This design was run with modified .lib files in place of the original ASAP7 PDK's. Gate delays, capacitances and power were changed (see the excerpt below), so these are not the results of the original ASAP7. The PDK's .lef, .gds and wire RC files are unchanged.

**src/rtl/phase_meter.sv**
```systemverilog
// phase_meter: estimates the per-clock phase increment of an 8-bit truncated phase
// stream by unwrapping successive samples and averaging over 2^AVG_LOG2 differences.
module phase_meter #(
   parameter int WIDTH    = 14,
   parameter int AVG_LOG2 = 6
) (
   input  logic       clk,
   input  logic       clrn,
   input  logic [7:0] phase,
   input  logic       phase_vld,
   input  logic       start,
   output logic       busy,
   output logic       done,
   output logic [7:0] phinc_est,
   output logic       sat
);
   localparam int SUM_W = 8 + AVG_LOG2;
   localparam int SHIFT = AVG_LOG2 - (WIDTH - 8);
   localparam logic [AVG_LOG2-1:0] CNT_LAST = '1;
   localparam logic [AVG_LOG2-1:0] CNT_ONE  = AVG_LOG2'(1);
   localparam logic [SUM_W-1:0]    EST_MAX  = SUM_W'(255);

   typedef enum logic [1:0] {IDLE, PRIME, ACCUM} state_t;

   state_t              state_q, state_d;
   logic [SUM_W-1:0]    sum_q, sum_d;
   logic [AVG_LOG2-1:0] cnt_q, cnt_d;
   logic [7:0]          prev_q, prev_d;
   logic                busy_q, busy_d;
   logic                done_q, done_d;
   logic [7:0]          est_q, est_d;
   logic                sat_q, sat_d;

   logic [7:0]          diff;
   logic [SUM_W-1:0]    total;
   logic [SUM_W-1:0]    scaled;

   // Modulo-256 forward difference unwraps the 255->0 phase wrap as +1.
   assign diff   = phase - prev_q;
   assign total  = sum_q + SUM_W'(diff);
   assign scaled = total >> SHIFT;

   always_comb begin
      state_d = state_q;
      sum_d   = sum_q;
      cnt_d   = cnt_q;
      prev_d  = prev_q;
      busy_d  = busy_q;
      done_d  = 1'b0;
      est_d   = est_q;
      sat_d   = sat_q;
      case (state_q)
         IDLE: begin
            if (start) begin
               state_d = PRIME;
               sum_d   = '0;
               cnt_d   = '0;
               busy_d  = 1'b1;
            end
         end
         PRIME: begin
            if (phase_vld) begin
               prev_d  = phase;
               state_d = ACCUM;
            end
         end
         ACCUM: begin
            if (phase_vld) begin
               prev_d = phase;
               sum_d  = total;
               cnt_d  = cnt_q + CNT_ONE;
               if (cnt_q == CNT_LAST) begin
                  est_d   = (scaled > EST_MAX) ? 8'hFF : scaled[7:0];
                  sat_d   = (scaled > EST_MAX);
                  done_d  = 1'b1;
                  busy_d  = 1'b0;
                  state_d = IDLE;
               end
            end
         end
         default: state_d = IDLE;
      endcase
   end

   always_ff @(posedge clk or negedge clrn) begin
      if (!clrn) begin
         state_q <= IDLE;
         sum_q   <= '0;
         cnt_q   <= '0;
         prev_q  <= '0;
         busy_q  <= 1'b0;
         done_q  <= 1'b0;
         est_q   <= '0;
         sat_q   <= 1'b0;
      end else begin
         state_q <= state_d;
         sum_q   <= sum_d;
         cnt_q   <= cnt_d;
         prev_q  <= prev_d;
         busy_q  <= busy_d;
         done_q  <= done_d;
         est_q   <= est_d;
         sat_q   <= sat_d;
      end
   end

   assign busy      = busy_q;
   assign done      = done_q;
   assign phinc_est = est_q;
   assign sat       = sat_q;

endmodule

```
**config.mk**
```make
export PLATFORM = asap7
export DESIGN_NAME = phase_meter
export DESIGN_NICKNAME = d
export VERILOG_FILES = /design/src/rtl/phase_meter.sv
export SDC_FILE = /design/constraint.sdc
export NUM_CORES = 1
export LEC_CHECK = 0
export BC_NLDM_LIB_FILES = /design/modified/asap7sc7p5t_AO_RVT_FF_nldm_211120.lib /design/modified/asap7sc7p5t_INVBUF_RVT_FF_nldm_220122.lib /design/modified/asap7sc7p5t_OA_RVT_FF_nldm_211120.lib /design/modified/asap7sc7p5t_SIMPLE_RVT_FF_nldm_211120.lib /design/modified/asap7sc7p5t_SEQ_RVT_FF_nldm_220123.lib
export BUFFER_PORTS_ARGS = -buffer_cell BUFx2_ASAP7_75t_R
export CORE_MARGIN = 2
export CORE_UTILIZATION = 45
export CORNER = BC
export DETAILED_ROUTE_END_ITERATION = 8
export PLACE_DENSITY = 0.62
export SYNTH_ARGS = -nofsm -noshare
export SYNTH_HDL_FRONTEND = slang
export SYNTH_SLANG_ARGS = --single-unit
```
**constraint.sdc**
```tcl
# times in ps, capacitances in fF
create_clock -name clk -period 1030 [get_ports clk]
set_input_delay 206 -clock clk [delete_from_list [all_inputs] [get_ports clk]]
set_output_delay 206 -clock clk [all_outputs]
set_load 5 [all_outputs]
```
**asap7_excerpts/config.mk**
```make
# From asap7/config.mk (excerpt)
# A value set with ?= is a default, which the design's own settings replace.
export DONT_USE_CELLS          = *x1p*_ASAP7* *xp*_ASAP7*
export DONT_USE_CELLS          += SDF* ICG*
export MIN_ROUTING_LAYER       ?= M2
export MIN_CLK_ROUTING_LAYER   ?= M4
export MAX_ROUTING_LAYER       ?= M7
```
**asap7_excerpts/tech.lef**
```lef
# From asap7/lef/asap7_tech_1x_201209.lef (excerpt)
LAYER M1
  TYPE ROUTING ;
  DIRECTION VERTICAL ;
  PITCH 0.036 ;
  WIDTH 0.018 ;
END M1
LAYER M2
  TYPE ROUTING ;
  DIRECTION HORIZONTAL ;
  WIDTH 0.018 ;
  PITCH 0.045 0.036 ;
END M2
LAYER M3
  TYPE ROUTING ;
  DIRECTION VERTICAL ;
  PITCH 0.036 ;
  WIDTH 0.018 ;
END M3
LAYER M4
  TYPE ROUTING ;
  DIRECTION HORIZONTAL ;
  PITCH 0.048 ;
  WIDTH 0.024 ;
END M4
LAYER M5
  TYPE ROUTING ;
  DIRECTION VERTICAL ;
  PITCH 0.048 ;
  WIDTH 0.024 ;
END M5
LAYER M6
  TYPE ROUTING ;
  DIRECTION HORIZONTAL ;
  PITCH 0.064 ;
  WIDTH 0.032 ;
END M6
LAYER M7
  TYPE ROUTING ;
  DIRECTION VERTICAL ;
  PITCH 0.064 ;
  WIDTH 0.032 ;
  TYPE ROUTING ;
  DIRECTION VERTICAL ;
END M7
# From asap7/lef/asap7sc7p5t_28_R_1x_220121a.lef (excerpt)
SITE asap7sc7p5t
  CLASS CORE ;
  SIZE 0.054 BY 0.270 ;
END asap7sc7p5t
```
**asap7_excerpts/setRC.tcl**
```tcl
# From asap7/setRC.tcl (excerpt)
# Resistance in kohm and capacitance in fF, per um of wire. Final timing uses extracted values instead.
set_layer_rc -layer M2 -resistance 4.62311E-02 -capacitance 1.84542E-01
set_layer_rc -layer M3 -resistance 3.63251E-02 -capacitance 1.53955E-01
set_layer_rc -layer M4 -resistance 2.03083E-02 -capacitance 1.89434E-01
set_layer_rc -layer M5 -resistance 1.93005E-02 -capacitance 1.71593E-01
set_layer_rc -layer M6 -resistance 1.18619E-02 -capacitance 1.76146E-01
set_layer_rc -layer M7 -resistance 1.25311E-02 -capacitance 1.47030E-01
set_wire_rc -signal -resistance 3.23151E-02 -capacitance 1.73323E-01
set_wire_rc -clock -resistance 5.13971E-02 -capacitance 1.44549E-01
```
**asap7_excerpts/modified/cells.lib**
```liberty
/* modified .lib: these are not the original PDK's values */
/* Excerpt of the modified library that the flow read. Cells: for some kinds of gate, the type with
   the most total area after synthesis. It also covers part of the worst setup path after synthesis.
   Delay tables are given for some arcs of that path, cut to the rows and columns near its slews and
   loads. Where several tables fit an arc's edges, the slowest sets its delay; tables that set no
   delay on this path are left out. The other tables are samples, cut to their first index points.
   Units and nominal conditions, the same in each file, are given once. Everything else is left out.
   */
/* /design/modified/asap7sc7p5t_AO_RVT_FF_nldm_211120.lib (modified) */
library (asap7sc7p5t_AO_RVT_FF_nldm_211120) {
  delay_model : table_lookup;
  capacitive_load_unit (1,ff);
  leakage_power_unit : "1pW";
  time_unit : "1ps";
  voltage_unit : "1V";
  nom_voltage : 0.77;
  lu_table_template (delay_template_7x7_x1) {
    variable_1 : input_net_transition;
    variable_2 : total_output_net_capacitance;
  }
  power_lut_template (power_template_7x7_x1) {
    variable_1 : input_transition_time;
    variable_2 : total_output_net_capacitance;
  }
  cell (AO21x1_ASAP7_75t_R) {
    area : 0.08748;
    leakage_power () {
      value : 120.562;
    }
    pin (Y) {
      direction : output;
      function : "(A1 * A2) + (B)";
      internal_power () {
        related_pin : "B";
        when : "(!A1 * !A2)";
        rise_power (power_template_7x7_x1) {
          index_1 ("5, 10, 20");
          index_2 ("0.72, 1.44, 2.88");
          values ( \
            "0.100896, 0.105643, 0.109759", \
            "0.0960514, 0.0999572, 0.104218", \
            "0.0932148, 0.0967553, 0.101255" \
          );
        }
      }
    }
    pin (A1) {
      direction : input;
      capacitance : 0.644808;
    }
    pin (A2) {
      direction : input;
      capacitance : 0.65954;
    }
    pin (B) {
      direction : input;
      capacitance : 0.659842;
    }
  }
  cell (AO221x1_ASAP7_75t_R) {
    area : 0.1458;
    pin (Y) {
      direction : output;
      function : "(A1 * A2) + (B1 * B2) + (C)";
      timing () {
        related_pin : "A1";
        timing_sense : positive_unate;
        timing_type : combinational;
        when : "(A2 * B1 * !B2 * !C)";
        cell_fall (delay_template_7x7_x1) {
          index_1 ("10, 20");
          index_2 ("0.72, 1.44, 2.88, 5.76");
          values ( \
            "22.7065, 25.4058, 29.9166, 37.7326", \
            "24.4866, 27.1771, 31.6739, 39.4904" \
          );
        }
      }
    }
    pin (A1) {
      direction : input;
      capacitance : 0.545374;
    }
    pin (A2) {
      direction : input;
      capacitance : 0.50982;
    }
    pin (B1) {
      direction : input;
      capacitance : 0.593252;
    }
    pin (B2) {
      direction : input;
      capacitance : 0.559089;
    }
    pin (C) {
      direction : input;
      capacitance : 0.555788;
    }
  }
}
/* /design/modified/asap7sc7p5t_INVBUF_RVT_FF_nldm_220122.lib (modified) */
library (asap7sc7p5t_INVBUF_RVT_FF_nldm_211120) {
  lu_table_template (delay_template_7x7_x1) {
    variable_1 : input_net_transition;
    variable_2 : total_output_net_capacitance;
  }
  cell (BUFx2_ASAP7_75t_R) {
    area : 0.0729;
    leakage_power () {
      value : 133.947;
    }
    pin (Y) {
      direction : output;
      function : "A";
    }
    pin (A) {
      direction : input;
      capacitance : 0.55396;
    }
  }
  cell (BUFx6f_ASAP7_75t_R) {
    area : 0.1458;
    pin (Y) {
      direction : output;
      function : "A";
      timing () {
        related_pin : "A";
        timing_sense : positive_unate;
        timing_type : combinational;
        cell_rise (delay_template_7x7_x1) {
          index_1 ("5, 10, 20, 40");
          index_2 ("5.76, 11.52, 23.04");
          values ( \
            "8.88603, 10.9129, 14.6356", \
            "9.96726, 11.9765, 15.6977", \
            "11.7301, 13.748, 17.4918", \
            "14.1596, 16.2282, 19.9706" \
          );
        }
      }
    }
    pin (A) {
      direction : input;
      capacitance : 1.27983;
    }
  }
  cell (INVx1_ASAP7_75t_R) {
    area : 0.04374;
    leakage_power () {
      value : 55.1214;
    }
    pin (Y) {
      direction : output;
      function : "!A";
      timing () {
        related_pin : "A";
        timing_sense : negative_unate;
        timing_type : combinational;
        cell_fall (delay_template_7x7_x1) {
          index_1 ("40, 80, 160");
          index_2 ("0.72, 1.44, 2.88");
          values ( \
            "10.0991, 14.058, 20.1898", \
            "12.5346, 17.847, 25.9427", \
            "15.1673, 22.2533, 33.1159" \
          );
        }
      }
    }
    pin (A) {
      direction : input;
      capacitance : 0.663205;
    }
  }
}
/* /design/modified/asap7sc7p5t_OA_RVT_FF_nldm_211120.lib (modified) */
library (asap7sc7p5t_OA_RVT_FF_nldm_211120) {
  lu_table_template (delay_template_7x7_x1) {
    variable_1 : input_net_transition;
    variable_2 : total_output_net_capacitance;
  }
  cell (OAI22x1_ASAP7_75t_R) {
    area : 0.1458;
    leakage_power () {
      value : 124.881;
    }
    pin (Y) {
      direction : output;
      function : "(!A1 * !A2) + (!B1 * !B2)";
      timing () {
        related_pin : "A1";
        timing_sense : negative_unate;
        timing_type : combinational;
        cell_rise (delay_template_7x7_x1) {
          index_1 ("5, 10");
          index_2 ("0.72, 1.44");
          values ( \
            "4.8937, 6.20131", \
            "5.61638, 6.92017" \
          );
        }
      }
    }
    pin (A1) {
      direction : input;
      capacitance : 1.22159;
    }
    pin (A2) {
      direction : input;
      capacitance : 1.36189;
    }
    pin (B1) {
      direction : input;
      capacitance : 1.12648;
    }
    pin (B2) {
      direction : input;
      capacitance : 1.27425;
    }
  }
}
/* /design/modified/asap7sc7p5t_SIMPLE_RVT_FF_nldm_211120.lib (modified) */
library (asap7sc7p5t_SIMPLE_RVT_FF_nldm_250407) {
  lu_table_template (delay_template_7x7) {
    variable_1 : input_net_transition;
    variable_2 : total_output_net_capacitance;
  }
  power_lut_template (power_template_7x7) {
    variable_1 : input_transition_time;
    variable_2 : total_output_net_capacitance;
  }
  cell (AND2x2_ASAP7_75t_R) {
    area : 0.08748;
    cell_leakage_power : 163.587;
    leakage_power () {
      value : 163.587;
    }
    pin (Y) {
      direction : output;
      function : "(A * B)";
    }
    pin (A) {
      direction : input;
      capacitance : 0.684288;
    }
    pin (B) {
      direction : input;
      capacitance : 0.698183;
    }
  }
  cell (AND4x1_ASAP7_75t_R) {
    area : 0.10206;
    pin (Y) {
      direction : output;
      function : "(A * B * C * D)";
      timing () {
        related_pin : "C";
        timing_sense : positive_unate;
        timing_type : combinational;
        cell_rise (delay_template_7x7) {
          index_1 ("10, 20");
          index_2 ("0.72, 1.44, 2.88");
          values ( \
            "23.0788, 26.1114, 31.1866", \
            "24.5872, 27.6121, 32.6835" \
          );
        }
      }
    }
    pin (A) {
      direction : input;
      capacitance : 0.795684;
    }
    pin (B) {
      direction : input;
      capacitance : 0.742769;
    }
    pin (C) {
      direction : input;
      capacitance : 0.740654;
    }
    pin (D) {
      direction : input;
      capacitance : 0.762368;
    }
  }
  cell (FAx1_ASAP7_75t_R) {
    area : 0.20412;
    pin (CON) {
      direction : output;
      function : "(!A * !B) + (!A * !CI) + (!B * !CI)";
      timing () {
        related_pin : "B";
        timing_sense : negative_unate;
        timing_type : combinational;
        when : "(A * !CI)";
        cell_fall (delay_template_7x7) {
          index_1 ("20, 40, 80, 160");
          index_2 ("1.44, 2.88, 5.76, 11.52");
          values ( \
            "20.3315, 26.5373, 38.6627, 62.6523", \
            "25.5858, 32.7077, 45.0145, 69.041", \
            "32.3161, 41.618, 56.9102, 81.8777", \
            "40.6955, 52.9442, 72.9224, 104.939" \
          );
        }
      }
    }
    pin (SN) {
      direction : output;
      function : "(A * B * !CI) + (A * !B * CI) + (!A * B * CI) + (!A * !B * !CI)";
    }
    pin (A) {
      direction : input;
      capacitance : 2.53367;
    }
    pin (B) {
      direction : input;
      capacitance : 2.78006;
    }
    pin (CI) {
      direction : input;
      capacitance : 2.0476;
    }
  }
  cell (MAJx2_ASAP7_75t_R) {
    area : 0.13122;
    cell_leakage_power : 197.251;
    leakage_power () {
      value : 197.251;
    }
    pin (Y) {
      direction : output;
      function : "(A * B) + (A * C) + (B * C)";
    }
    pin (A) {
      direction : input;
      capacitance : 0.81851;
    }
    pin (B) {
      direction : input;
      capacitance : 1.55087;
    }
    pin (C) {
      direction : input;
      capacitance : 1.33555;
    }
  }
  cell (NAND2x1_ASAP7_75t_R) {
    area : 0.08748;
    cell_leakage_power : 132.901;
    leakage_power () {
      value : 132.901;
    }
    pin (Y) {
      direction : output;
      function : "(!A) + (!B)";
      timing () {
        related_pin : "A";
        timing_sense : negative_unate;
        timing_type : combinational;
        cell_rise (delay_template_7x7) {
          index_1 ("5, 10, 20");
          index_2 ("0.72, 1.44, 2.88");
          values ( \
            "4.88561, 6.14704, 8.59906", \
            "5.91821, 7.18717, 9.65588", \
            "7.74541, 9.25527, 11.8213" \
          );
        }
      }
    }
    pin (A) {
      direction : input;
      capacitance : 1.26241;
    }
    pin (B) {
      direction : input;
      capacitance : 1.26424;
    }
  }
  cell (NOR2x1_ASAP7_75t_R) {
    area : 0.08748;
    cell_leakage_power : 54.5888;
    leakage_power () {
      value : 54.5888;
    }
    pin (Y) {
      direction : output;
      function : "(!A * !B)";
      timing () {
        related_pin : "A";
        timing_sense : negative_unate;
        timing_type : combinational;
        cell_rise (delay_template_7x7) {
          index_1 ("5, 10, 20");
          index_2 ("0.72, 1.44, 2.88");
          values ( \
            "4.46188, 5.70414, 8.13384", \
            "5.26333, 6.54524, 8.9871", \
            "6.29585, 7.82425, 10.5375" \
          );
        }
      }
    }
    pin (A) {
      direction : input;
      capacitance : 1.27464;
    }
    pin (B) {
      direction : input;
      capacitance : 1.2919;
    }
  }
  cell (OR3x1_ASAP7_75t_R) {
    area : 0.08748;
    cell_leakage_power : 99.0171;
    leakage_power () {
      value : 99.0171;
    }
    pin (Y) {
      direction : output;
      function : "(A) + (B) + (C)";
    }
    pin (A) {
      direction : input;
      capacitance : 0.68638;
    }
    pin (B) {
      direction : input;
      capacitance : 0.643846;
    }
    pin (C) {
      direction : input;
      capacitance : 0.678581;
    }
  }
  cell (OR4x1_ASAP7_75t_R) {
    area : 0.10206;
    pin (Y) {
      direction : output;
      function : "(A) + (B) + (C) + (D)";
      timing () {
        related_pin : "B";
        timing_sense : positive_unate;
        timing_type : combinational;
        cell_fall (delay_template_7x7) {
          index_1 ("20, 40, 80");
          index_2 ("0.72, 1.44");
          values ( \
            "15.8275, 17.5198", \
            "18.0989, 19.857", \
            "21.6856, 23.4795" \
          );
        }
      }
    }
    pin (A) {
      direction : input;
      capacitance : 0.689777;
    }
    pin (B) {
      direction : input;
      capacitance : 0.644327;
    }
    pin (C) {
      direction : input;
      capacitance : 0.642951;
    }
    pin (D) {
      direction : input;
      capacitance : 0.661965;
    }
  }
  cell (TIEHIx1_ASAP7_75t_R) {
    area : 0.04374;
    cell_leakage_power : 0.838901;
    leakage_power () {
      value : 0.838901;
    }
    pin (H) {
      direction : output;
      function : "1";
    }
  }
  cell (XNOR2x1_ASAP7_75t_R) {
    area : 0.17496;
    pin (Y) {
      direction : output;
      function : "(A * B) + (!A * !B)";
      timing () {
        related_pin : "B";
        timing_sense : non_unate;
        timing_type : combinational;
        cell_rise (delay_template_7x7) {
          index_1 ("10, 20");
          index_2 ("1.44, 2.88");
          values ( \
            "7.33194, 9.9311", \
            "8.78639, 11.5796" \
          );
        }
      }
    }
    pin (A) {
      direction : input;
      capacitance : 2.03428;
    }
    pin (B) {
      direction : input;
      capacitance : 2.05608;
    }
  }
  cell (XNOR2x2_ASAP7_75t_R) {
    area : 0.16038;
    cell_leakage_power : 185.238;
    leakage_power () {
      value : 185.238;
    }
    pin (Y) {
      direction : output;
      function : "(A * B) + (!A * !B)";
      internal_power () {
        related_pin : "B";
        rise_power (power_template_7x7) {
          index_1 ("5, 10, 20");
          index_2 ("1.44, 2.88, 5.76");
          values ( \
            "1.12751, 1.1453, 1.1604", \
            "1.11674, 1.13347, 1.14949", \
            "1.11021, 1.12727, 1.14345" \
          );
        }
      }
    }
    pin (A) {
      direction : input;
      capacitance : 1.30951;
    }
    pin (B) {
      direction : input;
      capacitance : 1.22735;
    }
  }
}
/* /design/modified/asap7sc7p5t_SEQ_RVT_FF_nldm_220123.lib (modified) */
library (asap7sc7p5t_SEQ_RVT_FF_nldm_220123) {
  lu_table_template (delay_template_7x7) {
    variable_1 : input_net_transition;
    variable_2 : total_output_net_capacitance;
  }
  power_lut_template (passive_power_template_7x1) {
    variable_1 : input_transition_time;
  }
  cell (DFFASRHQNx1_ASAP7_75t_R) {
    area : 0.37908;
    leakage_power () {
      value : 205.925;
    }
    pin (QN) {
      direction : output;
      function : "IQN";
      timing () {
        related_pin : "CLK";
        timing_sense : non_unate;
        timing_type : rising_edge;
        cell_rise (delay_template_7x7) {
          index_1 ("5, 10");
          index_2 ("0.72, 1.44, 2.88");
          values ( \
            "23.6441, 25.9045, 29.6355", \
            "24.6138, 26.8806, 30.6134" \
          );
        }
      }
    }
    pin (CLK) {
      direction : input;
      capacitance : 0.603782;
      internal_power () {
        when : "(!D * !RESETN * !SETN * !QN)";
        rise_power (passive_power_template_7x1) {
          index_1 ("5, 10, 20");
          values ( \
            "0.35457, 0.34944, 0.34447" \
          );
        }
      }
    }
    pin (D) {
      direction : input;
      capacitance : 0.748115;
    }
    pin (RESETN) {
      direction : input;
      capacitance : 0.963491;
    }
    pin (SETN) {
      direction : input;
      capacitance : 1.39735;
    }
    ff (IQN,IQNN) {
      clear : "!SETN";
      clocked_on : "CLK";
      next_state : "!D";
      preset : "!RESETN";
    }
  }
}
```
(results with the modified .lib)
==> Word-level counts from Yosys, hierarchy flattened <==
Index checks and enable logic that the tools add are counted.
{ "word_totals": {"ff_bits": 41, "out_inout_bits": 11, "elab_cells": 46} }
{ "op_classes": {"addsub": 3, "magnitude_cmp": 1, "n_eq_ne": 7, "mux": 19, "reduce_logical": 8} }
{ "op_table": {"columns": ["operator", "n"], "rows": [
  ["14-bit two-way mux", 2],
  ["14-bit one-hot mux with 2 select lines", 1],
  ["14-bit by 8-bit adder with 14-bit output", 1],
  ["14-bit by 8-bit greater-than comparator with 1-bit output (second input constant)", 1],
  ["6-bit two-way mux", 2],
  ["6-bit one-hot mux with 2 select lines", 1],
  ["2-bit two-way mux", 4],
  ["8-bit two-way mux", 1],
  ["2-bit != test (second input constant)", 4],
  ["4-bit AND reduction", 2],
  ["8-bit subtractor", 1],
  ["6-bit by 1-bit adder with 6-bit output (second input constant)", 1],
  ["6-bit equality test (second input constant)", 1],
  ["1-bit two-way mux", 6],
  ["2-bit one-hot mux with 3 select lines", 1],
  ["3-bit AND reduction", 2],
  ["2-bit by 1-bit equality test with 1-bit output (second input constant)", 1],
  ["2-bit equality test (second input constant)", 1],
  ["2-bit zero test", 1],
  ["1-bit one-hot mux with 2 select lines", 1],
  ["2-bit AND reduction", 1],
  ["2-bit nonzero test", 1],
  ["2-bit OR reduction", 1]
]} }

==> Depth between registers and ports, before layout <==
{ "logic_depth": {"word_depth": 4, "ltp_mapped": 15} }

==> Least setup slack after synthesis <==
OpenSTA, ideal clock, no wires.
{ "synth_timing": {"path_kind": "input -> register", "startpoint": "in phase[1]", "endpoint": "reg est_q[4], in the netlist phinc_est[4]", "setup_ps": 4.7, "t_arrival_ps": 560.3, "setup_slack_ps": 464.9, "stages": 14, "path_cell_list": "INVx1 FAx1 FAx1 FAx1 INVx1 OR4x1 AO32x1 AO221x1 AO221x1 AO21x2 XNOR2x1 AND4x1 BUFx6f AOI22x1"} }
{ "synth_via": {"elab_chain_len": 4} }
{ "synth_rtl": {"columns": ["item", "line", "text"], "rows": [
  ["start, declared", "9", "input logic [7:0] phase,"],
  ["8-bit subtractor *", "39", "assign diff = phase - prev_q;"],
  ["14-bit by 8-bit adder with 14-bit output *", "40", "assign total = sum_q + SUM_W'(diff);"],
  ["14-bit by 8-bit greater-than comparator with 1-bit output", "73", "est_d = (scaled > EST_MAX) ? 8'hFF : scaled[7:0];"],
  ["8-bit two-way mux *", "73", null],
  ["end signal, assigned", "102", "est_q <= est_d;"],
  ["end, declared", "31", "logic [7:0] est_q, est_d;"]
]} }
Every way passes the cells marked *; elsewhere a longest branch is shown, timed or not.
A chain may end at the register's enable or synchronous reset.

==> Worst setup path in the final report <==
Ends and elaborated chain as after synthesis.

==> The excerpt's cells in the synthesized netlist <==
{ "synth_cell_usage": {"columns": ["cell", "n", "area_um2"], "rows": [
  ["DFFASRHQNx1", 41, 15.542],
  ["XNOR2x2", 17, 2.726],
  ["AO21x1", 22, 1.925],
  ["NOR2x1", 18, 1.575],
  ["AND2x2", 17, 1.487],
  ["OAI22x1", 9, 1.312],
  ["INVx1", 29, 1.268],
  ["OR3x1", 11, 0.962],
  ["BUFx2", 12, 0.875],
  ["MAJx2", 6, 0.787],
  ["NAND2x1", 8, 0.700],
  ["FAx1", 3, 0.612],
  ["OR4x1", 6, 0.612],
  ["AO221x1", 4, 0.583],
  ["BUFx6f", 3, 0.437],
  ["XNOR2x1", 2, 0.350],
  ["AND4x1", 3, 0.306],
  ["TIEHIx1", 1, 0.044],
  ["types not in the excerpt (21)", 84, 10.264],
  ["all cells", 296, 42.369]
]} }

==> Cell delays on the worst setup path before layout <==
OpenSTA, ideal clock, no wires.
{ "synth_launch": {"path_kind": "input -> register", "port_arrival_ps": 206.0} }
{ "synth_arcs": {"columns": ["cell", "arc", "edge_in_out", "input_transition_ps", "load_fF", "cell_delay_ps"], "rows": [
  ["INVx1", "A->Y", "fall->rise", 0.0, 2.53, 9.0],
  ["FAx1", "A->CON", "rise->fall", 17.3, 4.88, 32.2],
  ["FAx1", "CON->SN", "fall->rise", 56.3, 2.78, 32.6],
  ["FAx1", "B->CON", "rise->fall", 61.8, 4.33, 44.6],
  ["FAx1", "B->CON", "fall->rise", 59.7, 3.45, 47.2],
  ["INVx1", "A->Y", "rise->fall", 64.6, 1.29, 15.4],
  ["OR4x1", "B->Y", "fall->fall", 20.3, 0.53, 15.4],
  ["AO32x1", "A3->Y", "fall->fall", 5.3, 1.22, 25.0],
  ["AO221x1", "A1->Y", "fall->fall", 11.8, 2.45, 28.9],
  ["AO221x1", "B2->Y", "fall->fall", 18.1, 1.32, 26.9],
  ["AO21x2", "A2->Y", "fall->fall", 12.6, 2.06, 21.1],
  ["XNOR2x1", "B->Y", "fall->rise", 10.3, 1.87, 8.1],
  ["AND4x1", "C->Y", "rise->rise", 13.1, 1.28, 25.9],
  ["BUFx6f", "A->Y", "rise->rise", 14.5, 10.87, 12.5],
  ["AOI22x1", "B2->Y", "rise->fall", 9.9, 0.74, 9.5]
]} }
{ "synth_path_end": {"t_arrival_ps": 560.3, "required_time_ps": 1025.3, "setup_slack_ps": 464.9} }

(results with the modified .lib)
==> metrics.log <==
INFO  metric outcome = completed
INFO  metric antenna-diode-count = 0
INFO  metric ys_seq_elements = 41
INFO  metric synth_sequential_area_ratio = 0.367
INFO  metric std_cell_core_area = 90.8 µm²
INFO  metric cts_max_level = 2
INFO  metric internal_power = between 0.00015 and 0.0002 W
INFO  metric placed_cell_area = 46.2 µm²
INFO  metric finalPower = ~0.00037 W
INFO  metric synth_top_cell_by_area = DFFASRHQNx1
INFO  metric async_flop_share = 1.00
INFO  metric portion_of_total_power_attributed_to_the_clock_network = 0.093
INFO  metric tritoncts = built
INFO  metric ir_worst_vdd = ~1800 µV
INFO  metric critical_path_arrival = just over 600 ps
INFO  metric quantity_of_gates_resized_following_cts = 0
INFO  metric net_switching_component_of_the_power = approximately 0.00018 W
INFO  metric die-width = 13.7 µm
INFO  metric combinationalPowerShare = 0.644
INFO  metric wirelength_m2 = 317 µm
INFO  metric synth_top_cell_area_share = 0.367
INFO  metric grtUsageTotal = 0.0469
INFO  metric antenna_left = 0
INFO  metric aggregate_negative_setup_slack = 0 ps
INFO  metric synth.top_cells.by_count = 41 x DFFASRHQNx1, 29 x INVx1, 22 x AO21x1
INFO  metric leakagePower = 34.3 nW
INFO  metric std_cell_rows = 35
INFO  metric hold-worst-slack = 27.5 ps
INFO  metric initialDrtViolationCount = 81
INFO  metric grt_pass1_vias = 2526
INFO  metric hold_buffer_count_at_cts = 0
INFO  metric cp-end-kind = flop
INFO  metric route.m4.wl = 41 µm
INFO  metric postCtsSetupBuffers = 0
INFO  metric cts_made_buffers = 5
INFO  metric gr-max-usage-layer = M2
INFO  metric timing.clock.skew = ~3.2 ps
INFO  metric fin_area = 46.8 µm²
INFO  metric grtUsagem3 = 0.0903
INFO  metric ios = 23
INFO  metric most_used_standard_cell_by_instance_count_after_synthesis = DFFASRHQNx1
INFO  metric via_count = 2752
INFO  metric dp_hpwl = 566 µm
INFO  metric grt_first_pass_wirelength = between 1000 and 1500 µm
INFO  metric global_route.overflow_total = 0
INFO  metric layout_worst_path_cycle_share = 0.578
INFO  metric synthDistinctLibCells = 39
INFO  metric rsz_0062_raised_after_global_routing = no
INFO  metric postRouteWirelength = ~730 µm
INFO  metric worst_setup_hold_path_clk_slew = roughly 24 ps
INFO  metric cts.sinks = 41
INFO  metric syn_to_layout_area_delta = 10.5%
INFO  metric switching_share = 0.489
INFO  metric syn_avg_cell_area = ~0.14 µm²
INFO  metric routed-wl-m3 = 353 µm
INFO  metric grtUsagem4 = 0.0148
INFO  metric critPathLaunchType = input port
INFO  metric seqPwrFrac = 0.263
INFO  metric drive_above_1_share = 0.302
INFO  metric drv_cap = 0
INFO  metric die-area = 188 µm²
INFO  metric cellPowerDensity = 7870 nW/µm²
INFO  metric drt_pre_antenna_iters = 3
INFO  metric timing_worst_setup_path_type = input port to flop
INFO  metric min_period = 595 ps
INFO  metric finalHoldViolations = 0
INFO  metric setup_violations = 0
INFO  metric drc_errors = 0
INFO  metric worstMarginPinSlew = 152 ps
INFO  metric timing.final.max_slew_violations = 0
INFO  metric clock_tree.root_cell = BUFx2
INFO  metric chipHeight = between 10 and 15 µm
INFO  metric syn-cell-area = approximately 42 µm²
INFO  metric synth_flop_cell = DFFASRHQNx1
INFO  metric place.gp.congestion = 0.553
INFO  metric floorplan.initialDensity = 0.466
INFO  metric rr_worst_depth = 13
INFO  metric cts-root-to-sink-buffers = 2
INFO  metric hold_class = flop to flop
INFO  metric worst_slew_margin_relative_to_its_limit = 0.524
INFO  metric worstSkewPairLatency = roughly 29 ps
INFO  metric critPathMaxFanout = 9
INFO  metric synth_cells = 296
INFO  metric hold_path_depth = 1
INFO  metric detail_route.wl_per_cell = about 1.7 µm
INFO  metric grtUsagem2 = 0.112
INFO  metric routed_via_density = roughly 6.6
INFO  metric cp_data_required_time = 1054 ps
INFO  metric dominant_cells_by_area_after_synthesis = DFFASRHQNx1 37%, XNOR2x2 6.4%, AO21x1 4.5%
INFO  metric grt_max_degree = 42
INFO  metric port-buffer-count = 22
INFO  metric synth.yosys.warnings = 1
INFO  metric nets = 362
INFO  metric max_freq = 1680 MHz
worst max-delay path, cell delays in order:
cell     delay [ps]
BUFx2             9
INVx1            11
FAx1             73
FAx1             54
FAx1             45
AND3x1           24
OAI21x1           6
AO32x1           21
AO221x1          31
AO221x1          24
AO21x1           20
XNOR2x1          13
AND4x1           58
AOI22x1          21
cells in the final DEF (no fill, tap or decap), types with 2 or more instances in the layout:
cell	count
OA211x2	6
XNOR2x2	17
OAI22x1	9
DFFASRHQNx1	41
AOI22x1	11
OA22x2	3
OR2x2	8
NAND2x1	8
AO221x1	4
BUFx2	27
AO22x1	3
INVx5	2
FAx1	3
OR3x1	11
AND3x1	14
NOR2x1	18
AO32x1	3
AND2x2	17
OAI21x1	7
AOI21x1	4
AND4x1	3
MAJx2	6
AO211x2	2
XOR2x2	7
AO21x1	22
TIEHIx1	41
XNOR2x1	2
INVx1	29
OA21x2	6
OR4x1	6
final timing paths:
| check | slack (ps) | from | to |
|---|---|---|---|
| min | 28 | phinc_est[3]$_DFFE_PN0P_ | phinc_est[3]$_DFFE_PN0P_ |
| max in group asynchronous | 797 | clrn | prev_q[6]$_DFFE_PN0P_ |
| min reg2reg | 28 | phinc_est[3]$_DFFE_PN0P_ | phinc_est[3]$_DFFE_PN0P_ |
| max reg2reg | 581 | prev_q[1]$_DFFE_PN0P_ | phinc_est[4]$_DFFE_PN0P_ |
| max | 435 | phase[1] | phinc_est[4]$_DFFE_PN0P_ |
| min in group asynchronous | 187 | clrn | sum_q[5]$_DFFE_PN0P_ |
metrics by stage:
| step | utilization | std cells | setup WS, ps |
|---|---|---|---|
| 2_1_floorplan | - | 336 | 465 |
| 3_5_place_dp | 0.508 | 410 | 403 |
| 3_3_place_gp | 0.508 | 410 | 410 |
| 5_1_grt | 0.516 | 418 | 420 |
| 4_1_cts | 0.516 | 418 | 433 |
| 6_report | 0.516 | 418 | 435 |
area by class of cell:
type | instances | area [µm²]
Sequential cell | 41 | 15.5
Clock inverter | 2 | 0.204
Multi-Input combinational cell | 207 | 23.9
Inverter | 29 | 1.27
Fill cell | 497 | 44.0
Tie cell | 41 | 1.79
Clock buffer | 6 | 0.467
Timing Repair Buffer | 22 | 1.60
Tap cell | 70 | 2.04
power by group through the flow:
stage               Sequential [W]   Clock, W  Combinational, W
floorplan                0.0000897          0          0.000232
global placement         0.0000985          0          0.000237
detailed placement       0.0000986          0          0.000238
CTS                      0.0000970  0.0000350          0.000238
global route             0.0000986  0.0000366          0.000248
finish                   0.0000969  0.0000342          0.000238
state kept, by name (all words and copies together), names as in the netlist:
register and flops:
busy 1, cnt_q 6, done 1, phinc_est 8
prev_q 8, sat 1, state_q 2, sum_q 14
cells by family (layout without fill, tap and decap cells):
family / Yosys count / after routing / synth area share
other cells: 1 / 41 / 0.00103
fa+ha+maj: 9 / 9 / 0.0330
compound gates: 84 / 84 / 0.243
simple gates: 88 / 88 / 0.189
buf+inv: 47 / 59 / 0.0678
xor+xnor: 26 / 26 / 0.0991
flops: 41 / 41 / 0.367
metal layers:
| metal | up-vias | part of all wire |
|---|---|---|
| M7 | - | 0 |
| M6 | 0 | 0 |
| M5 | 0 | 0.021 |
| M4 | 15 | 0.056 |
| M3 | 91 | 0.49 |
| M2 | 1562 | 0.44 |
| M1 | 1084 | - |
Power figures use the tool's default switching activity.
